==> config.mk <==
export PLATFORM = ihp-sg13g2
export DESIGN_NAME = fp_acc_stream
export DESIGN_NICKNAME = d
export VERILOG_FILES = /design/src/rtl/fp_acc_stream.sv
export SDC_FILE = /design/constraint.sdc
export NUM_CORES = 1
export LEC_CHECK = 0
export BUFFER_PORTS_ARGS = -buffer_cell sg13g2_buf_2
export CAP_MARGIN = 20
export CORE_MARGIN = 24
export CORE_UTILIZATION = 60
export DETAILED_ROUTE_END_ITERATION = 10
export GPL_ROUTABILITY_DRIVEN = 0
export PLACE_DENSITY = 0.77
export SYNTH_ARGS = -nofsm -noshare
export SYNTH_HDL_FRONTEND = slang
export SYNTH_SLANG_ARGS = --single-unit
==> constraint.sdc <==
create_clock -name clk -period 8.8 [get_ports clk]
set_input_delay 0.44 -clock clk [delete_from_list [all_inputs] [get_ports clk]]
set_output_delay 0.44 -clock clk [all_outputs]
set_load 0.05 [all_outputs]
==> src/rtl/fp_acc_stream.sv <==
// Streaming floating-point accumulator: sums one valid-qualified product per cycle into a
// single feedback register and hands each completed frame sum downstream over valid/ready.
module fp_acc_stream #(
    parameter int EXPONENT  = 8,
    parameter int MANTISSA  = 23,
    parameter int CNT_WIDTH = 16
) (
    input  logic                         clk,
    input  logic                         rst,
    input  logic                         in_valid,
    output logic                         in_ready,
    input  logic [EXPONENT+MANTISSA:0]   in_data,
    input  logic                         in_last,
    output logic                         out_valid,
    input  logic                         out_ready,
    output logic [EXPONENT+MANTISSA:0]   out_data,
    output logic [CNT_WIDTH-1:0]         out_count
);

    localparam int W       = EXPONENT + MANTISSA + 1;
    localparam int SW      = MANTISSA + 3;
    localparam int SHW     = $clog2(SW);
    localparam int EXP_MAX = (1 << EXPONENT) - 1;

    localparam logic [0:0] ST_ACC  = 1'b0;
    localparam logic [0:0] ST_HOLD = 1'b1;

    logic [0:0]           state;
    logic                 first;
    logic [W-1:0]         acc;
    logic [W-1:0]         acc_next;
    logic [W-1:0]         sum_res;
    logic [CNT_WIDTH-1:0] cnt;
    logic [CNT_WIDTH-1:0] cnt_next;

    logic                 zero_a;
    logic                 zero_b;
    logic                 swap;
    logic [W-1:0]         op_l;
    logic [W-1:0]         op_s;
    logic [EXPONENT-1:0]  diff;
    logic [SW-1:0]        sig_l;
    logic [SW-1:0]        sig_s;
    logic [SW-1:0]        sig_al;
    logic [SW:0]          raw;
    logic [SHW-1:0]       shift;
    logic [SW-1:0]        norm;
    logic [SW:0]          rounded;
    logic [MANTISSA-1:0]  frac_r;
    int                   exp_n;
    int                   exp_r;
    logic                 unused_round_bits;

    assign zero_a   = (acc[W-2:MANTISSA] == '0);
    assign zero_b   = (in_data[W-2:MANTISSA] == '0);
    assign in_ready = (state == ST_ACC);

    // Significands carry two guard bits below the stored fraction; the smaller one is truncated on alignment.
    always_comb begin
        swap   = in_data[W-2:0] > acc[W-2:0];
        op_l   = swap ? in_data : acc;
        op_s   = swap ? acc : in_data;
        diff   = op_l[W-2:MANTISSA] - op_s[W-2:MANTISSA];
        sig_l  = {1'b1, op_l[MANTISSA-1:0], 2'b00};
        sig_s  = {1'b1, op_s[MANTISSA-1:0], 2'b00};
        sig_al = (int'(diff) >= SW) ? '0 : (sig_s >> diff);
        if (op_l[W-1] == op_s[W-1]) begin
            raw = {1'b0, sig_l} + {1'b0, sig_al};
        end else begin
            raw = {1'b0, sig_l} - {1'b0, sig_al};
        end
    end

    always_comb begin
        shift = '0;
        for (int i = 0; i < SW; i++) begin
            if (raw[i]) begin
                shift = SHW'(SW - 1 - i);
            end
        end
    end

    always_comb begin
        if (raw[SW]) begin
            norm  = raw[SW:1];
            exp_n = int'(op_l[W-2:MANTISSA]) + 1;
        end else begin
            norm  = raw[SW-1:0] << shift;
            exp_n = int'(op_l[W-2:MANTISSA]) - int'(shift);
        end
        rounded = {1'b0, norm} + (SW+1)'(2);
        exp_r   = exp_n + int'(rounded[SW]);
        frac_r  = rounded[SW] ? rounded[SW-1:3] : rounded[SW-2:2];
    end

    // Guard bits below the rounding point never reach the stored fraction.
    assign unused_round_bits = ^rounded[1:0];

    always_comb begin
        sum_res = {op_l[W-1], exp_r[EXPONENT-1:0], frac_r};
        if (exp_r >= EXP_MAX) begin
            sum_res = {op_l[W-1], {(W-1){1'b1}}};
        end else if (exp_r <= 0) begin
            sum_res = {op_l[W-1], {(W-1){1'b0}}};
        end
        if (raw == '0) begin
            sum_res = '0;
        end
        if (zero_b) begin
            sum_res = acc;
        end
        if (zero_a) begin
            sum_res = in_data;
        end
        if (zero_a && zero_b) begin
            sum_res = '0;
        end
    end

    assign acc_next = first ? in_data : sum_res;
    assign cnt_next = first ? CNT_WIDTH'(1) : cnt + CNT_WIDTH'(1);

    always_ff @(posedge clk or posedge rst) begin
        if (rst) begin
            state     <= ST_ACC;
            first     <= 1'b1;
            acc       <= '0;
            cnt       <= '0;
            out_valid <= 1'b0;
            out_data  <= '0;
            out_count <= '0;
        end else begin
            case (state)
                ST_ACC: begin
                    if (in_valid) begin
                        acc   <= acc_next;
                        cnt   <= cnt_next;
                        first <= in_last;
                        if (in_last) begin
                            out_data  <= acc_next;
                            out_count <= cnt_next;
                            out_valid <= 1'b1;
                            state     <= ST_HOLD;
                        end
                    end
                end
                default: begin
                    if (out_ready) begin
                        out_valid <= 1'b0;
                        state     <= ST_ACC;
                    end
                end
            endcase
        end
    end

endmodule
==> run summary, run 1 <==
The maximum frequency from static timing analysis came out at between 100 and 150 MHz. The number of ports placed on the die boundary is 87. The per-cell routed wire length came out at roughly 35 um. The worst hold-check slack is around 0.29 ns.

The simple-gate portion of the synthesized area is between 30% and 40%. The post-route clock period utilization is between 90 and 100%. The post-layout minimum cycle time is between 8 and 9 ns. The total overflow left after global routing is 0. The tree is rooted in a sg13g2_buf_8.

The half-perimeter wire length after placement is approximately 90 mm. The terminus of the critical flop-to-flop path is out_data[4]$_DFFE_PP0P_. The run finished, with violations left. The final-report max-slew violation count was 0.

The most used flip-flop cell after synthesis is sg13g2_dfrbpq_1. The data arrival time of the critical path is between 8 and 9 ns. The delay of the slowest cell on the worst path is 0.36 ns. The share of the yosys chip area belonging to registers came out at approximately 13%. Clock skew on the completed layout was measured at ~0.0064 ns. The slowest stage cell on the critical path is sg13g2_nor2_1. The synthesized netlist devotes between 4 and 5% of its cell area to XOR and XNOR gates.

The initial antenna violation count is 0. The worst setup path startpoint is acc[23]$_DFFE_PP0P_. Setup repair after global routing left no endpoint under its margin.

TritonCTS built the clock tree. The endpoint of the worst setup timing path is out_data[4]$_DFFE_PP0P_. The wire length on Metal3 came out at roughly 50 mm.

The tap cell count came out at 0. The maximum number of pins on one net before global-route repair is 17. The total of buffers placed on input and output ports came out at between 80 and 90. The maximum fanout along the worst path is 8. The H-tree depth came out at 4. By instance count, the cell type seen most on the critical path is sg13g2_buf_1. The required time at the worst-slack endpoint is approximately 9 ns.

The starting density of the core came out at between 60% and 70%. STA classifies the critical path endpoint as a register. The via count of the first global-routing pass was 23200. The final setup violation count came out at 0.

The depth of the worst register-to-register path is just over 40. The length of the first detailed-routing pass in iterations came out at 5. The die height came out at a little under 300 um.

The mapped cell area is about 37000 um2. The final reports fail on fanout limit. The transition time at the pin with the least slew margin is roughly 0.61 ns.

The first global-routing pass estimated 164 mm of wire. The source-to-sink clock delay at the later pin of the worst-skew pair came out at 0.29 ns. The overall track demand over capacity in global routing is between 10% and 20%. The total routed wirelength is 110 mm. The deepest clock path buffer count is 2. The width of the die is between 200 and 300 um. For this design, the CTS-stage hold fixing added 0 buffers.

The startpoint of the most critical register-to-register path is acc[23]$_DFFE_PP0P_. The wire length on Metal4 came out at about 17 mm. Fill cells in the final layout number between 3000 and 4000. The total negative setup slack came out at 0 ns. In this run the standard cell core region covers approximately 60000 um2. The number of DRC violations after detailed-routing iteration 0 is about 3300. Across all register-to-register paths, the minimum setup slack is 0.34 ns.

The number of routed nets with antenna violations came out at 0. The critical path in this run is classified as reg -> reg. Max-cap violations in this run came to 0.

The ratio of cells with drive above 1 in the final layout is under 10%. The total inserted antenna cells came out at 0. Across all layers, the routed design uses between 20000 and 30000 vias. Synthesis inferred between 90 and 100 register bits.

CTS saw between 90 and 100 sinks. In this run the top signal layer used is Metal5. The leading cell type in the layout, fill and taps excluded is sg13g2_buf_1. The initialized floorplan defines 65 standard-cell rows. The yosys synthesis warning count came out at 1.

The die area came out at roughly 90000 um2. The number of hold violations in the final report came to 0. The layout overhead on the synthesized area is -4.43%. Counting the buffers created by CTS gives 17. In this run the tightest slew margin relative to its limit is between 70% and 80%. The number of max-fanout violations in the final report was 1. The post-synthesis mux area share came out at slightly below 7%.

The worst hold path belongs to the class reg -> reg. The synthesized netlist devotes about a quarter of its cell area to compound gates. The cell count after synthesis came out at roughly 3200. The sum of routed wire segments on Metal2 came out at between 40 and 50 mm. After clock tree synthesis, the clock-pin slew on the worst setup and hold paths is 0.03 ns. In this run the mean area of a mapped cell was ~12 um2. By area, the combinational part of the netlist is dominated by simple AND/OR/NAND/NOR gates. The worst setup path is launched from a register. The number of library cell types mapped by synthesis is 41.

The number of vias per cell is ~8. After detailed routing, the number of remaining DRC violations is 0. Leaving out fill and tap cells, the most frequent cells in the layout are 308 x sg13g2_buf_1, 289 x sg13g2_nand2_1, 283 x sg13g2_nor2_1, 255 x sg13g2_o21ai_1, 171 x sg13g2_a21oi_1.

The synthesized netlist net count is between 3000 and 4000. The number of nets in the final layout is approximately 3100.
-- layout make-up --
| type | instances | area [um2] | area share, % |
|---|---|---|---|
| Multi-Input combinational cell | 2478 | 26400 | 73.7 |
| Sequential cell | 99 | 4850 | 13.6 |
| Timing Repair Buffer | 408 | 3160 | 8.84 |
| Clock buffer | 17 | 749 | 2.10 |
| Inverter | 104 | 566 | 1.58 |
| Clock inverter | 13 | 70.8 | 0.198 |
-- worst min-delay path by stage --
stage                                   startpoint                       end  slack [ns]  cells past startpoint
after floorplan                cnt[15]$_DFFE_PP0P_       cnt[15]$_DFFE_PP0P_        0.28                      1
after detailed placement  out_data[30]$_DFFE_PP0P_  out_data[30]$_DFFE_PP0P_        0.28                      2
final                     out_data[25]$_DFFE_PP0P_  out_data[25]$_DFFE_PP0P_        0.29                      2
after global routing                     out_ready           state$_DFF_PP0_        0.30                      2
after CTS                 out_data[25]$_DFFE_PP0P_  out_data[25]$_DFFE_PP0P_        0.29                      2
after global placement    out_data[30]$_DFFE_PP0P_  out_data[30]$_DFFE_PP0P_        0.27                      2
-- stage by stage --
stage               utilization [%]  std cells  setup WS (ns)  instance area, um2
global route                   58.3       3119         0.0410               35800
detailed placement             56.7       3070          0.244               34800
finish                         58.3       3119          0.339               35800
global placement               56.7       3070          0.511               34800
floorplan                         -       3192           2.30               37400
CTS                            58.0       3100          0.452               35600
-- per-layer routing --
layer	GRT usage, %	up-vias
Metal1	-	11100
Metal5	0.297	-
Metal3	25.8	2473
Metal4	2.66	212
Metal2	35.0	11500
-- cell families after synthesis --
family | count (synthesis)
xor gates and xnor gates | 115
DFF | 99
and+or+nand+nor | 1418
buffers and inverters | 615
muxes | 122
AOI/OAI and AO/OA | 823
-- flip-flops by register name (all words and copies together) (netlist names) --
register and cells:
out_count 16, first 1, out_valid 1, state 1, cnt 16, acc 32, out_data 32
-- critical path, delay by kind of cell (launching register included) --
kind | cells | cell delay (ns)
AO/OA/AOI/OAI | 13 | 2.29
XOR/XNOR | 2 | 0.51
buffers and inverters | 10 | 1.78
flip-flops | 1 | 0.31
multiplexers | 2 | 0.46
AND/OR/NAND/NOR | 14 | 2.96
-- cell usage after synthesis, drive strengths merged (27+ instances only) --
| cell type | n | area share [%] |
|---|---|---|
| nor2 | 293 | 5.8 |
| nor4 | 58 | 2.2 |
| a221oi | 143 | 5.5 |
| and4 | 31 | 1.2 |
| inv | 104 | 1.5 |
| nand2b | 91 | 2.2 |
| xor2 | 27 | 1.0 |
| nand2 | 305 | 6.1 |
| o21ai | 255 | 6.2 |
| nor3 | 154 | 4.2 |
| and2 | 102 | 2.5 |
| nand3 | 140 | 3.4 |
| xnor2 | 88 | 3.4 |
| or3 | 36 | 1.2 |
| or2 | 37 | 0.90 |
| mux2 | 103 | 5.0 |
| a21oi | 187 | 4.8 |
| buf | 511 | 15 |
| nand4 | 64 | 1.9 |
| dfrbpq | 99 | 13 |
| a21o | 115 | 3.9 |
| and3 | 35 | 1.2 |
| a22oi | 123 | 3.6 |
| or4 | 30 | 1.2 |
-- what timing repair did --
item	in CTS	in global routing
setup buffers	0	19
gates resized for setup	0	1
endpoints found under the setup margin	0	58
endpoints found under the hold margin	0	0
Power of run 1 is not shown: default switching activity piles up to over one toggle a cycle in this logic, so the estimate is an artifact.
==> run 2, diff against run 1 <==
- BUFFER_PORTS_ARGS: -buffer_cell sg13g2_buf_2 -> not set
- CORE_MARGIN: 24 -> not set
- DONT_BUFFER_PORTS: not set -> 1
- PLACE_DENSITY: 0.77 -> 0.75
==> run summary, run 2 (synthesis gave the netlist of run 1 again) <==
0 antenna diodes ended up in the layout. The final-report max-slew violation count came out at 0. The deepest clock path buffer count is 2. The number of hold violations in the final report came out at 0. Leaving out fill and tap cells, the most frequent cell in the layout is sg13g2_nand2_1. The number of ports placed on the die boundary is 87. The clock tree from TritonCTS is done. The placeable core area came out at around 61000 um2.

In this run, the number of DRC markers left after iteration 0 of detailed routing was 3192. The die area is 81100 um2. The final reports fail on fanout limit. Across all hold checks on the routed design, the worst slack comes to between 0.2 and 0.25 ns. The post-route clock period utilization came out at 95.9%. After global routing the overflow that remains totals 0. In the final layout, the registers with the most flip-flops are acc x32, out_data x32. The overall track demand over capacity in global routing is between 15 and 20%.

The source-to-sink clock delay at the later pin of the worst-skew pair came out at a little under 0.3 ns. The die height is about 280 um. The clock tree root buffer cell is sg13g2_buf_8. STA classifies the critical path startpoint as a register. The setup slack at placement came out at roughly 0.12 ns. STA classifies the critical path endpoint as a register. The total routed wirelength is 108 mm. The layout overhead on the synthesized area came out at -7.30%.

For this run, the post-layout net count is 3018. The width of the die is ~280 um. The number of max-cap violations came out at 0. The path class of the tightest hold or removal check is in -> reg. The number of max-fanout violations in the final report came out at 1. The run finished, with violations left.

The register clock-pin slew on the reported worst setup and hold paths is 0.03 ns. The H-tree depth is 4. The row count is between 60 and 70. The total negative setup slack came out at 0 ns. The starting density of the core is slightly above 60%. The number of vias per cell is just over 8. After legalization and detailed placement, the total HPWL measured a little under 90 mm. The worst-case clock skew is between 0.003 and 0.004 ns.

The final setup violation count is 0. The required time at the worst-slack endpoint is roughly 9.0 ns. The via count of the first global-routing pass was ~22000. In the global route stage, Metal4 resource usage came out at 3.40%. The post-layout minimum cycle time is roughly 8.4 ns. The total number of vias is 24600.

The first global-routing pass estimated 159 mm of wire. The initial antenna violation count is 0. The residual DRC count came out at 0. For this run, the slowest stage of the critical path takes 0.33 ns. For the pin with the worst max-slew slack, the measured transition is ~0.64 ns. After detailed routing, the average wire length per cell comes to between 30 and 40 um. The global routing Metal3 resource utilization is 27.2%. The count of placed standard cells in the final layout, fillers left out came out at between 2000 and 3000. The global routing usage on Metal2 came out at ~37%. The number of buffer and inverter stages on the critical path is 11. In this design, the largest share of critical-path delay is due to simple AND/OR/NAND/NOR gates. Hold repair after CTS inserted 0 buffers. Counting stages on the worst path, the most repeated cell is sg13g2_buf_1. The worst setup path is of the reg -> reg kind.

Clock tree synthesis found a total of a little under 100 sinks. The TritonCTS buffer count is 17. In this run the most used layer during global routing was Metal2. The top cell types in the final layout, fill and taps aside, are 289 x sg13g2_nand2_1, 283 x sg13g2_nor2_1, 267 x sg13g2_buf_1, 255 x sg13g2_o21ai_1, 171 x sg13g2_a21oi_1. The maximum frequency from static timing analysis came out at ~120 MHz.

The tap cell count is 0. Along the worst path, the maximum fanout reaches 8. For this design, the slowest cell found on the critical path is sg13g2_xnor2_1. The least setup slack across all paths after layout came out at approximately 0.36 ns. The ratio of cells with drive above 1 in the final layout came out at under 10%.

The maximum number of pins on one net before global-route repair came out at 17. The number of routed nets with antenna violations came out at 0. At the worst endpoint, the arrival time is between 8 and 9 ns. Once placement completed, the tool counted placed cells totaling about 3000. The worst pin sits at a relative slew slack of approximately three quarters. The pre-antenna-repair detailed-routing pass consisted of 6 iterations.

The total of buffers placed on input and output ports came out at 0.
==> run 2: cell count changes in the layout (fill, tap and decap cells not counted), sizes merged <==
cell | before | now
buf | 425 | 298
==> run 2: final timing paths <==
kind                                                 to  cells after the start  slack, ns           startpoint
worst max-delay path                acc[22]$_DFFE_PP0P_                     42       0.36  acc[26]$_DFFE_PP0P_
worst min-delay path                    state$_DFF_PP0_                      1       0.22            out_ready
worst max register to register      acc[22]$_DFFE_PP0P_                     42       0.36  acc[26]$_DFFE_PP0P_
worst min register to register      cnt[15]$_DFFE_PP0P_                      1       0.31  cnt[15]$_DFFE_PP0P_
max in group asynchronous       out_data[9]$_DFFE_PP0P_                      5       7.33                  rst
min in group asynchronous            cnt[1]$_DFFE_PP0P_                      1       0.44                  rst
==> run 2: cell type report <==
class	instances	area [um2]
clock inverter	13	70.8
inverter	104	566
timing repair buffer	281	2080
fill	3589	26500
sequential	99	4850
clock buffer	17	749
multi-input combinational	2478	26400
==> run 2: stage by stage <==
step | util [%] | cell area (um2)
6_report | 56.7 | 34700
5_1_grt | 56.7 | 34700
4_1_cts | 56.2 | 34400
3_5_place_dp | 54.8 | 33600
3_3_place_gp | 54.8 | 33600
2_1_floorplan | - | 37400
==> run 2: per-layer routing <==
| layer | routed length (um) | part of all wire (%) | vias up |
|---|---|---|---|
| Metal4 | 15500 | 14 | 155 |
| Metal5 | 1490 | 1.4 | - |
| Metal1 | - | - | 10900 |
| Metal2 | 42200 | 39 | 11400 |
| Metal3 | 48700 | 45 | 2238 |
==> run 2: worst register-to-register path: cells and delay by family (launching register included) <==
family / cells / stage delay [ns]
XOR/XNOR: 2 / 0.56
multiplexers: 1 / 0.22
flip-flops: 1 / 0.26
buffers and inverters: 11 / 2.07
AND/OR/NAND/NOR: 16 / 3.34
AO/OA/AOI/OAI: 12 / 1.84
==> run 2: repair_timing <==
item	4_1_cts	5_1_grt
endpoints found under the hold margin	0	0
resized for setup	0	2
endpoints found under the setup margin	0	62
setup buffers	0	34
Power of run 2 is left out for the same reason.
==> run 3, diff against run 2 <==
--- a/config.mk
+++ b/config.mk
@@ -6,5 +6,4 @@
 export NUM_CORES = 1
 export LEC_CHECK = 0
-export CAP_MARGIN = 20
 export CORE_UTILIZATION = 60
 export DETAILED_ROUTE_END_ITERATION = 10
==> constraint.sdc (replaced) <==
create_clock -name clk -period 8.8 [get_ports clk]
set_input_delay 0.44 -clock clk [delete_from_list [all_inputs] [get_ports clk]]
set_output_delay 0.44 -clock clk [all_outputs]
set_load 0.1 [all_outputs]
==> run summary, run 3 (synthesis gave the netlist of run 1 again) <==
The flow ran to the end, but the final reports show violations. The final reports fail on fanout limit. The clock tree from TritonCTS is done. The most frequent cell on the critical path is sg13g2_buf_1. The ratio of cells with drive above 1 in the final layout is 4.65%. The deepest clock path buffer count is 2. The setup slack at placement is -0.0349 ns. The register clock-pin slew on the reported worst setup and hold paths is 0.03 ns. The floorplan step set the die width to 285 um. The number of DRC violations after detailed-routing iteration 0 is 3368. The delay of the slowest cell on the worst path came out at approximately 0.39 ns.

The total number of clock tree sinks came out at 99. The min-delay analysis places its worst path in the category in -> reg. The final setup violation count came out at 0. The row count is 65. The via count of the first global-routing pass was 22500.

The slowest stage of the critical path is the sg13g2_o21ai_1 cell. For the pin with the worst max-slew slack, the measured transition is approximately 0.74 ns. In the layout the commonest cells are 288 x sg13g2_nand2_1, 282 x sg13g2_nor2_1, 282 x sg13g2_buf_1, 255 x sg13g2_o21ai_1, 171 x sg13g2_a21oi_1.

The number of max-fanout violations in the final report was 1. Detailed placement ended at an HPWL of ~91 mm. The number of ports placed on the die boundary came out at 87. In the routed design, unresolved DRC markers number 0. The H-tree depth came out at 4. The worst setup path is captured at a register. The data arrival time of the critical path came out at around 8.7 ns. The final critical path takes up 96.7% of the cycle. The total number of vias is 25200. The initial antenna violation count is 0. The source-to-sink clock delay at the later pin of the worst-skew pair came out at 0.30 ns.

By startpoint and endpoint, the worst setup path is classified as reg -> reg. After detailed routing, the total wire length is around 110 mm. The starting density of the core came out at roughly 60%.

The total inserted antenna cells came out at 0. The overall track demand over capacity in global routing is 17.0%. The terminus of the critical flop-to-flop path is out_data[7]$_DFFE_PP0P_.

In the final design database the tool counted slightly above 3000 nets. The placeable core area came out at 61200 um2. The least setup slack across all paths after layout is about 0.29 ns. The startpoint identified for the worst hold timing path is out_ready.

The post-layout minimum cycle time came out at roughly 8.5 ns. Compared with the post-synthesis result, the final layout area differs by -6.90%. The design received a total of 0 well taps at floorplan.

The maximum frequency from static timing analysis is 118 MHz. The number of routed nets with antenna violations is 0. The required time at the worst-slack endpoint is roughly 9.0 ns.

For this design, the CTS-stage hold fixing added 0 buffers. The maximum fanout along the worst path is 8. The final-report max-slew violation count came out at 0. The worst setup path is launched from a register. The die covers 81100 um2. The relative max-transition margin is roughly 71%. The final core area utilization came out at ~57%. The length of the first detailed-routing pass in iterations is 8. The largest registers in the layout are acc x32, out_data x32.

The per-cell routed wire length came out at 36.5 um. The startpoint of the most critical register-to-register path is acc[25]$_DFFE_PP0P_. The die height is ~280 um. The number of hold violations in the final report is 0.

The number of vias per cell came out at about 8.4. The first global-routing pass estimated approximately 160 mm of wire. The worst register-to-register path has a setup slack of just under 0.3 ns.

Following the worst setup path forward leads to its endpoint at out_data[7]$_DFFE_PP0P_. The worst setup path startpoint is acc[25]$_DFFE_PP0P_. The maximum number of pins on one net before global-route repair came out at 17. The total congestion overflow is 0. CTS placed an instance of sg13g2_buf_8 at the clock tree root.

The TritonCTS buffer count came out at 17. The library cell used most frequently in the layout, excluding fill and tap cells, is sg13g2_nand2_1. The number of max-cap violations is 0. The depth of the worst register-to-register path came out at 42. The worst-case clock skew is approximately 0.0082 ns. The total of buffers placed on input and output ports came out at 0.
-- run 3: cell types whose count changed in the layout (fill, tap and decap cells not counted) --
| cell | change |
|---|---|
| sg13g2_nand2_1 | -1 |
| sg13g2_nor2_1 | -1 |
| sg13g2_and3_1 | -1 |
| sg13g2_buf_2 | +4 |
| sg13g2_nand2_2 | +1 |
| sg13g2_nor2_2 | +1 |
| sg13g2_and3_2 | +1 |
| sg13g2_buf_1 | +15 |
-- run 3: what timing repair did --
item | 4_1_cts | 5_1_grt
endpoints found under the setup margin | 0 | 62
setup buffers | 0 | 29
gates resized for setup | 0 | 6
-- run 3: area by class of cell --
type	count	area, um2
clock buffers	17	749
repair buffers	300	2220
fillers	3534	26400
clock inverters	13	70.8
multi-input cells	2478	26400
inverters	104	566
flip-flops and latches	99	4850
-- run 3: metrics by stage --
step | instances | area [um2] | hold WS [ns] | TNS [ns]
after floorplan | 3192 | 37400 | 0.283 | 0
after global placement | 2952 | 33800 | 0.296 | 0
after detailed placement | 2952 | 33800 | 0.302 | -0.110
after CTS | 2982 | 34600 | 0.211 | 0
after global routing | 3011 | 34800 | 0.211 | -0.00311
final | 3011 | 34800 | 0.219 | 0
-- run 3: worst min path at each step --
stage                               end  cells past startpoint
floorplan           cnt[15]$_DFFE_PP0P_                      1
global placement    cnt[15]$_DFFE_PP0P_                      1
detailed placement  cnt[15]$_DFFE_PP0P_                      1
CTS                     state$_DFF_PP0_                      1
global route            state$_DFF_PP0_                      1
finish                  state$_DFF_PP0_                      1
-- run 3: critical path: cells and delay by family, from the launching register on --
family | cells | cell delay (ns)
and+or+nand+nor | 18 | 3.47
AOI/OAI and AO/OA | 12 | 2.47
buffers and inverters | 11 | 1.99
DFF | 1 | 0.27
muxes | 1 | 0.16
-- run 3: layer usage --
layer / up-vias / GRT usage, % / wire (um)
Metal3: 2525 / 27.7 / 49200
Metal5: - / 0.132 / 1540
Metal1: 10900 / - / -
Metal4: 194 / 3.36 / 16900
Metal2: 11500 / 38.1 / 42300
Power of run 3 is left out for the same reason.
